==> src/rtl/led_hex_decoder.sv <==
`default_nettype none
// ============================================================================
// Module   : led_hex_decoder
// Brief    : Recovers the hex value shown on a multiplexed, active-low 4-digit
//            7-segment scan and publishes it once per complete frame.
//            Optional decimal-point capture: define LED_HEX_DECODER_DP_EN.
// Revision : 1.0 - initial release
// ============================================================================
module led_hex_decoder #(
    parameter int STABLE    = 1,
    parameter int TIMEOUT_W = 16
) (
    input  logic        sclk,
    input  logic        reset,
    input  logic [7:0]  led_c,
    input  logic [3:0]  led_a,
    output logic [15:0] number,
    output logic        frame,
    output logic        err,
    output logic        stale,
    output logic [3:0]  dp
);

`ifdef LED_HEX_DECODER_DP_EN
    localparam int c_seg_w = 8;
`else
    localparam int c_seg_w = 7;
`endif
    localparam logic [3:0] c_stable = 4'(STABLE);

    logic [c_seg_w-1:0]   r_c_s1, r_c_s2, r_c_prev;
    logic [3:0]           r_a_s1, r_a_s2, r_a_prev;
    logic [3:0]           r_run;
    logic [2:0]           r_got;
    logic [3:0]           r_sh0, r_sh1, r_sh2;
    logic [15:0]          r_number;
    logic                 r_frame, r_err;
    logic [TIMEOUT_W-1:0] r_stale_cnt;

    logic       w_same, w_qual, w_blank, w_a_ok, w_glyph_ok;
    logic       w_acc, w_err, w_done;
    logic [3:0] w_run_nxt, w_nib;
    logic [1:0] w_dig;

    always_comb begin
        w_same = (r_c_s2 == r_c_prev) && (r_a_s2 == r_a_prev);
        if (!w_same)
            w_run_nxt = 4'd1;
        else if (r_run == 4'd15)
            w_run_nxt = 4'd15;
        else
            w_run_nxt = r_run + 4'd1;
    end

    // A saturated run that already sits at STABLE must not re-qualify.
    assign w_qual = (w_run_nxt == c_stable) && !(w_same && (r_run == c_stable));

    always_comb begin
        w_blank = 1'b0;
        w_a_ok  = 1'b1;
        w_dig   = 2'd0;
        case (r_a_s2)
            4'b1111: w_blank = 1'b1;
            4'b1110: w_dig   = 2'd0;
            4'b1101: w_dig   = 2'd1;
            4'b1011: w_dig   = 2'd2;
            4'b0111: w_dig   = 2'd3;
            default: w_a_ok  = 1'b0;
        endcase
    end

    always_comb begin
        w_glyph_ok = 1'b1;
        w_nib      = 4'h0;
        case (r_c_s2[6:0])
            7'b1000000: w_nib = 4'h0;
            7'b1111001: w_nib = 4'h1;
            7'b0100100: w_nib = 4'h2;
            7'b0110000: w_nib = 4'h3;
            7'b0011001: w_nib = 4'h4;
            7'b0010010: w_nib = 4'h5;
            7'b0000010: w_nib = 4'h6;
            7'b1111000: w_nib = 4'h7;
            7'b0000000: w_nib = 4'h8;
            7'b0010000: w_nib = 4'h9;
            7'b0001000: w_nib = 4'hA;
            7'b0000011: w_nib = 4'hB;
            7'b1000110: w_nib = 4'hC;
            7'b0100001: w_nib = 4'hD;
            7'b0000110: w_nib = 4'hE;
            7'b0001110: w_nib = 4'hF;
            default:    w_glyph_ok = 1'b0;
        endcase
    end

    assign w_err  = w_qual && !w_blank && !(w_a_ok && w_glyph_ok);
    assign w_acc  = w_qual && !w_blank && w_a_ok && w_glyph_ok;
    assign w_done = w_acc && (w_dig == 2'd3) && (&r_got);

    // Sync flops clear to all-ones: the idle (blanked) level of the active-low
    // lines, so coming out of reset never qualifies a bogus all-zero anode.
    always_ff @(posedge sclk or posedge reset) begin
        if (reset) begin
            r_c_s1      <= '1;
            r_c_s2      <= '1;
            r_c_prev    <= '1;
            r_a_s1      <= 4'hF;
            r_a_s2      <= 4'hF;
            r_a_prev    <= 4'hF;
            r_run       <= 4'd0;
            r_got       <= 3'b000;
            r_sh0       <= 4'h0;
            r_sh1       <= 4'h0;
            r_sh2       <= 4'h0;
            r_number    <= 16'h0000;
            r_frame     <= 1'b0;
            r_err       <= 1'b0;
            r_stale_cnt <= '1;
        end else begin
            r_c_s1   <= led_c[c_seg_w-1:0];
            r_c_s2   <= r_c_s1;
            r_c_prev <= r_c_s2;
            r_a_s1   <= led_a;
            r_a_s2   <= r_a_s1;
            r_a_prev <= r_a_s2;
            r_run    <= w_run_nxt;
            r_frame  <= w_done;
            r_err    <= w_err;

            if (w_err || w_done) begin
                r_got <= 3'b000;
            end else if (w_acc) begin
                case (w_dig)
                    2'd0:    begin r_got[0] <= 1'b1; r_sh0 <= w_nib; end
                    2'd1:    begin r_got[1] <= 1'b1; r_sh1 <= w_nib; end
                    2'd2:    begin r_got[2] <= 1'b1; r_sh2 <= w_nib; end
                    default: ;
                endcase
            end

            if (w_done)
                r_number <= {r_sh0, r_sh1, r_sh2, w_nib};

            if (w_done)
                r_stale_cnt <= '0;
            else if (!(&r_stale_cnt))
                r_stale_cnt <= r_stale_cnt + 1'b1;
        end
    end

    assign number = r_number;
    assign frame  = r_frame;
    assign err    = r_err;
    assign stale  = &r_stale_cnt;

`ifdef LED_HEX_DECODER_DP_EN
    logic [2:0] r_dp_sh;
    logic [3:0] r_dp;
    logic       w_pt;

    assign w_pt = ~r_c_s2[7];

    always_ff @(posedge sclk or posedge reset) begin
        if (reset) begin
            r_dp_sh <= 3'b000;
            r_dp    <= 4'b0000;
        end else begin
            if (w_acc) begin
                case (w_dig)
                    2'd0:    r_dp_sh[0] <= w_pt;
                    2'd1:    r_dp_sh[1] <= w_pt;
                    2'd2:    r_dp_sh[2] <= w_pt;
                    default: ;
                endcase
            end
            if (w_done)
                r_dp <= {w_pt, r_dp_sh};
        end
    end

    assign dp = r_dp;
`else
    logic w_unused_dp;
    assign w_unused_dp = led_c[7];
    assign dp = 4'b0000;
`endif

endmodule
`default_nettype wire
==> config.mk <==
export PLATFORM = ihp-sg13g2
export DESIGN_NAME = led_hex_decoder
export DESIGN_NICKNAME = d
export VERILOG_FILES = /design/src/rtl/led_hex_decoder.sv
export SDC_FILE = /design/constraint.sdc
export NUM_CORES = 1
export LEC_CHECK = 0
export BUFFER_PORTS_ARGS = -buffer_cell sg13g2_buf_2
export CAP_MARGIN = 20
export CORE_MARGIN = 18
export CORE_UTILIZATION = 56
export DETAILED_ROUTE_END_ITERATION = 16
export HOLD_SLACK_MARGIN = 0.15
export PLACE_DENSITY = 0.79
export SLEW_MARGIN = 40
export SYNTH_ARGS = -nofsm -noshare
export SYNTH_HDL_FRONTEND = slang
export SYNTH_SLANG_ARGS = --single-unit
==> constraint.sdc <==
create_clock -name sclk -period 1.95 [get_ports sclk]
set_input_delay 0.0975 -clock sclk [delete_from_list [all_inputs] [get_ports sclk]]
set_output_delay 0.0975 -clock sclk [all_outputs]
set_load 0.005 [all_outputs]
==> results of run 1 <==
## layer usage
metal,track usage (%),vias to the layer above,wire (um)
Metal5,0,-,0
Metal4,0,0,233
Metal3,9.33,50,3890
Metal2,16.2,1063,4960
Metal1,-,1350,-
## power by group
group / internal [W] / switching (W)
Sequential: 0.00240 / 0.0000170
Combinational: 0.0000561 / 0.0000657
Clock: 0.000633 / 0.000427
## worst reg2reg max path: stages (launching register included)
cell and delay [ns]:
dfrbpq_1 0.23, buf_1 0.14, nand2b_1 0.11, nor3_1 0.06
a21oi_1 0.12, nand3_1 0.15, buf_1 0.17, o21ai_1 0.30
mux2_1 0.23
## cell usage after synthesis, types with 4 or more instances
| master | instances |
|---|---|
| dfrbpq_1 | 86 |
| mux2_1 | 28 |
| inv_1 | 26 |
| nand2_1 | 23 |
| o21ai_1 | 21 |
| nor3_1 | 17 |
| nor2_1 | 16 |
| a21oi_1 | 14 |
| xnor2_1 | 14 |
| nand3_1 | 13 |
| buf_8 | 9 |
| nor4_1 | 9 |
| nand2b_1 | 7 |
| nand4_1 | 6 |
| nor2b_1 | 6 |
| buf_1 | 5 |
| a21o_1 | 4 |
## state kept, by name, indices dropped and copies added, names as in the netlist, 7 cells and up
name	count
r_c_s2	7
r_stale_cnt	16
r_c_s1	7
number	16
r_c_prev	7
## metrics by stage
stage / total power, W / hold WS (ns) / cells / setup WS, ns / instance area [um2]
after floorplan: 0.00253 / 0.148 / 333 / 0.157 / 6940
after global placement: 0.00254 / 0.184 / 378 / 0.391 / 7100
after detailed placement: 0.00255 / 0.184 / 378 / 0.295 / 7100
after CTS: 0.00363 / 0.194 / 417 / 0.297 / 7740
after global routing: 0.00372 / 0.188 / 417 / 0.130 / 7740
final: 0.00360 / 0.190 / 417 / 0.303 / 7740
## cell type report
type / instances / area, um2 / area share (%)
Clock buffer: 17 / 392 / 5.06
Clock inverter: 10 / 54.4 / 0.703
Inverter: 26 / 142 / 1.83
Multi-Input combinational cell: 199 / 2200 / 28.4
Sequential cell: 86 / 4210 / 54.4
Tie cell: 4 / 29.0 / 0.375
Timing Repair Buffer: 75 / 717 / 9.25
## logic make-up (layout without fill, tap and decap cells)
group	count (synthesis)	count (layout)	synth area share (%)
and+or+nand+nor	114	114	15.4
DFF	86	86	60.9
buffers and inverters	44	128	7.29
AOI/OAI and AO/OA	40	40	5.48
muxes	28	28	7.34
xor gates and xnor gates	17	17	3.56
other	1	4	0.105
## path summary, 6_finish.rpt
path,slack [ns],depth (start not counted),end
max,0.30,8,r_sh1[0]$_DFFE_PP0P_
min,0.19,0,r_c_s2[0]$_DFF_PP1_
max reg2reg,0.30,8,r_sh1[0]$_DFFE_PP0P_
min reg2reg,0.19,0,r_c_s2[0]$_DFF_PP1_
max in group asynchronous,0.86,6,number[4]$_DFFE_PP0P_
min in group asynchronous,0.47,3,r_a_s1[1]$_DFF_PP1_
## cells in the final DEF (no fill, tap or decap), types with 6 or more instances in the layout
| cell type | instances |
|---|---|
| nand3_1 | 13 |
| mux2_1 | 28 |
| nand2b_1 | 7 |
| dfrbpq_1 | 86 |
| nor4_1 | 9 |
| buf_1 | 28 |
| buf_2 | 35 |
| inv_1 | 36 |
| nand2_1 | 23 |
| nor3_1 | 17 |
| xnor2_1 | 14 |
| nor2b_1 | 6 |
| a21oi_1 | 14 |
| o21ai_1 | 21 |
| buf_8 | 16 |
| nand4_1 | 6 |
| dlygate4sd3_1 | 12 |
| nor2_1 | 16 |
## what timing repair did
action / CTS / global route
endpoints found under the hold margin: 13 / 0
hold buffers: 12 / 0
setup buffers: 0 / 0
==> flow_summary.toml, run 1 <==
[drt]
firstDrtPassIters = 4
num_vias = 2463
viasPerCell = 5.91
antenna_left = 0
drtIter0Drc = 107
wirelength_mm = 9.08
wl_per_cell_um = 21.8
drc = 0

[placed_design]
gp_congestion = 0.480
io_buffers = 31
dp_hpwl_mm = 6.68

[yosys]
syn_area_mm2 = 0.00692
synth_top_area_share_pct = 60.9
yosysTopAreaCell = "dfrbpq_1"
synth_seq_area_share_pct = 60.9
synthDistinctLibCells = 31
ys.warnings.count = 1
postSynthAreaPerCell_um2 = 21.0
ys_ff_latch = 86
synthCells = 330
synth-main-ff-cell = "dfrbpq_1"
synth_area_leaders = "dfrbpq_1, mux2_1, buf_8"

[clock_network]
cts_tree = "built"
cts_resized = 0
htree_levels = 4
clk_path_buf_depth = 2
clk_latency_ns = 0.33
clk_pin_slew_ns = 0.03
cts-root-buf = "buf_4"
numCtsBuffers = 17
cts.sinks = 86

[cells_and_area]
final_util_pct = 63.7
fillers = 579
insertedDiodeCount = 0
area_growth_pct = 11.9
final_nets = 423
drive_above_1_share_pct = 13.2

[critical_path]
start_kind = "flop"
worst-path-buf-inv = 2
path_cells = "buf_1 > nand2b_1 > nor3_1 > a21oi_1 > nand3_1 > buf_1 > o21ai_1 > mux2_1"
crit_path_frequent_cell = "buf_1"
critPathTopFamily = "compound AO/OA/AOI/OAI gates"
end_kind = "flop"
cpMaxStageDelayCell = "o21ai_1"
crit_fanout = 7
criticalPathCategory = "reg2reg"
critical-path-max-stage-delay_ns = 0.30
cp.arrival_ns = 1.86
timing.rr.start = "r_c_s2[1]$_DFF_PP1_"
critPathLaunch = "r_c_s2[1]$_DFF_PP1_"
required_ns = 2.16

[global_route]
grt_start_max_net_pins = 17
grt.overflow.total = 0
grt_pass1_wl_mm = 15.4
grt_usage_pct = 6.18
antenna_found_initial = 0
grt_pass1_vias = 2535

[timing]
drv_fanout = 1
tightest_slew_ns = 0.321
fin_crit_sh_pct = 84.5
finalSetupViolCount = 0
skew_ns = 0.00402
finalSetupTns_ns = 0
slew_headroom_pct = 87.2
drv_slew = 0
max_freq_mhz = 607
hold_viol = 0
fin_crit_ns = 1.65
rsz0062_at_grt = "no"

[worst_hold_path]
worstHoldPathType = "reg2reg"
min-delay-start = "r_c_s1[0]$_DFF_PP1_"

[floorplanning]
rows = 29
chipHeight_um = 147
start_util_pct = 56.9
io_pins = 37
core_area_mm2 = 0.0122
num_tap_cells = 0
die_w_um = 147
die_area_mm2 = 0.0217

[power]
p_per_area_mw_per_mm2 = 465
peakVddDrop_mv = 4.71
leakage_nw = 329

[job]
cap_violations = 0

[outcome]
status = "finished with violations"
violations = "max-fanout violations"
Power figures use the tool's default switching activity.
==> inputs of run 2 (changes only) <==
clock period = 1.71 ns   (was 1.95 ns; I/O delays follow)
==> flow_summary.toml, run 2 (same netlist as run 1, synthesis figures left out) <==
[outcome]
status = "finished with violations"
violations = "max-fanout violations"

[floorplanning]
chipHeight_um = 147
start_util_pct = 56.9
io_pins = 37
num_tap_cells = 0
rows = 29
die_w_um = 147
core_area_mm2 = 0.0122
die_area_mm2 = 0.0217

[drt]
num_vias = 2528
drtIter0Drc = 185
wirelength_mm = 9.46
firstDrtPassIters = 4
viasPerCell = 5.99
antenna_left = 0
wl_per_cell_um = 22.4
drc = 0

[global_route]
grt_pass1_vias = 2618
antenna_found_initial = 0
grt_usage_pct = 6.46
grt_pass1_wl_mm = 16.1
grt.overflow.total = 0
grt_start_max_net_pins = 17

[critical_path]
criticalPathCategory = "reg2reg"
start_kind = "flop"
cpMaxStageDelayCell = "dfrbpq_1"
worst-path-buf-inv = 4
critical-path-max-stage-delay_ns = 0.24
end_kind = "flop"
required_ns = 1.91
path_cells = "buf_2 > inv_1 > a21oi_1 > o21ai_1 > nand3_1 > o21ai_1 > buf_2 > buf_1 > nand3_1"
cp.arrival_ns = 1.76
crit_fanout = 8
critPathTopFamily = "buffers and inverters"

[clock_network]
htree_levels = 4
clk_pin_slew_ns = 0.03
cts_setup_buffers = 0
cts-root-buf = "buf_4"
numCtsBuffers = 17
clk_path_buf_depth = 2
cts.sinks = 86
clk_latency_ns = 0.33
cts_tree = "built"

[cells_and_area]
mostFrequentLayoutCell = "dfrbpq_1"
final_util_pct = 64.0
fillers = 564
final_nets = 428
insertedDiodeCount = 0
fin_area_mm2 = 0.00778
drive_above_1_share_pct = 13.3
final_cell_mix = "dfrbpq_1, inv_1, buf_2, buf_1, mux2_1"
area_growth_pct = 12.4

[power]
p_per_area_mw_per_mm2 = 529
power_frac_seq_pct = 67.1
internal_power_w = 0.00353
p_sw_w = 0.000591
power_frac_comb_pct = 3.4
clock_power_share_pct = 29.6
peakVddDrop_mv = 4.43
p_sw_share_pct = 14.3
p_total_w = 0.00412
leakage_nw = 328

[timing]
fin_crit_sh_pct = 91.0
tightest_slew_ns = 0.306
hold_viol = 0
drv_fanout = 1
fin_crit_ns = 1.56
max_freq_mhz = 642
rsz0062_at_grt = "no"
skew_ns = 0.0107
finalSetupTns_ns = 0
slew_headroom_pct = 87.8
finalSetupViolCount = 0
drv_slew = 0

[placed_design]
gp_congestion = 0.480
io_buffers = 31
place_area_mm2 = 0.00714
dp_hpwl_mm = 7.05

[job]
cap_violations = 0

[worst_hold_path]
worstHoldPathType = "reg2reg"
==> run 2: cell count changes in the layout (fill, tap and decap cells not counted) <==
| cell | change |
|---|---|
| inv_2 | +1 |
| inv_1 | -1 |
| buf_1 | +5 |
==> run 2: repair_timing <==
action	CTS	global route
setup endpoints to repair	0	1
resized for setup	0	1
endpoints found under the hold margin	13	0
hold buffers	12	0
==> run 2: power groups by stage <==
stage                     Combinational (W)  Clock (W)  Sequential, W
final                              0.000139    0.00122        0.00276
after global routing               0.000157    0.00131        0.00276
after CTS                          0.000139    0.00125        0.00276
after detailed placement           0.000122          0        0.00279
after global placement             0.000118          0        0.00279
after floorplan                    0.000104          0        0.00278
==> run 2: worst paths after layout <==
| kind | cells after the start | start | to | slack [ns] |
|---|---|---|---|---|
| setup / recovery | 9 | r_c_s2[3]$_DFF_PP1_ | r_stale_cnt[12]$_DFFE_PP1P_ | 0.15 |
| hold / removal | 0 | r_a_s1[3]$_DFF_PP1_ | r_a_s2[3]$_DFF_PP1_ | 0.19 |
| setup reg to reg | 9 | r_c_s2[3]$_DFF_PP1_ | r_stale_cnt[12]$_DFFE_PP1P_ | 0.15 |
| hold reg to reg | 0 | r_a_s1[3]$_DFF_PP1_ | r_a_s2[3]$_DFF_PP1_ | 0.19 |
| max in group asynchronous | 5 | reset | number[14]$_DFFE_PP0P_ | 0.83 |
| min in group asynchronous | 3 | reset | r_stale_cnt[0]$_DFFE_PP1P_ | 0.36 |
==> run 2: layer usage <==
layer	routed length (um)	part of all wire, %	global-route usage, %
Metal5	0	0	0
Metal4	324	3.4	0.150
Metal3	4060	43	9.58
Metal2	5070	54	17.1
==> run 2: cell type report <==
type                    count  area, um2  area share (%)
clock buffers              17        392            5.04
clock inverters            10       54.4           0.699
inverters                  26        143            1.84
multi-input cells         199       2200            28.2
flip-flops and latches     86       4210            54.1
tie cells                   4       29.0           0.373
repair buffers             80        753            9.68
==> run 2: metrics by stage <==
| stage | setup slack [ns] | hold WS, ns | instances |
|---|---|---|---|
| 4_1_cts | 0.146 | 0.194 | 422 |
| 3_3_place_gp | 0.226 | 0.184 | 383 |
| 5_1_grt | 0.0185 | 0.193 | 422 |
| 2_1_floorplan | 0.369 | 0.136 | 333 |
| 3_5_place_dp | 0.143 | 0.184 | 383 |
| 6_report | 0.154 | 0.192 | 422 |
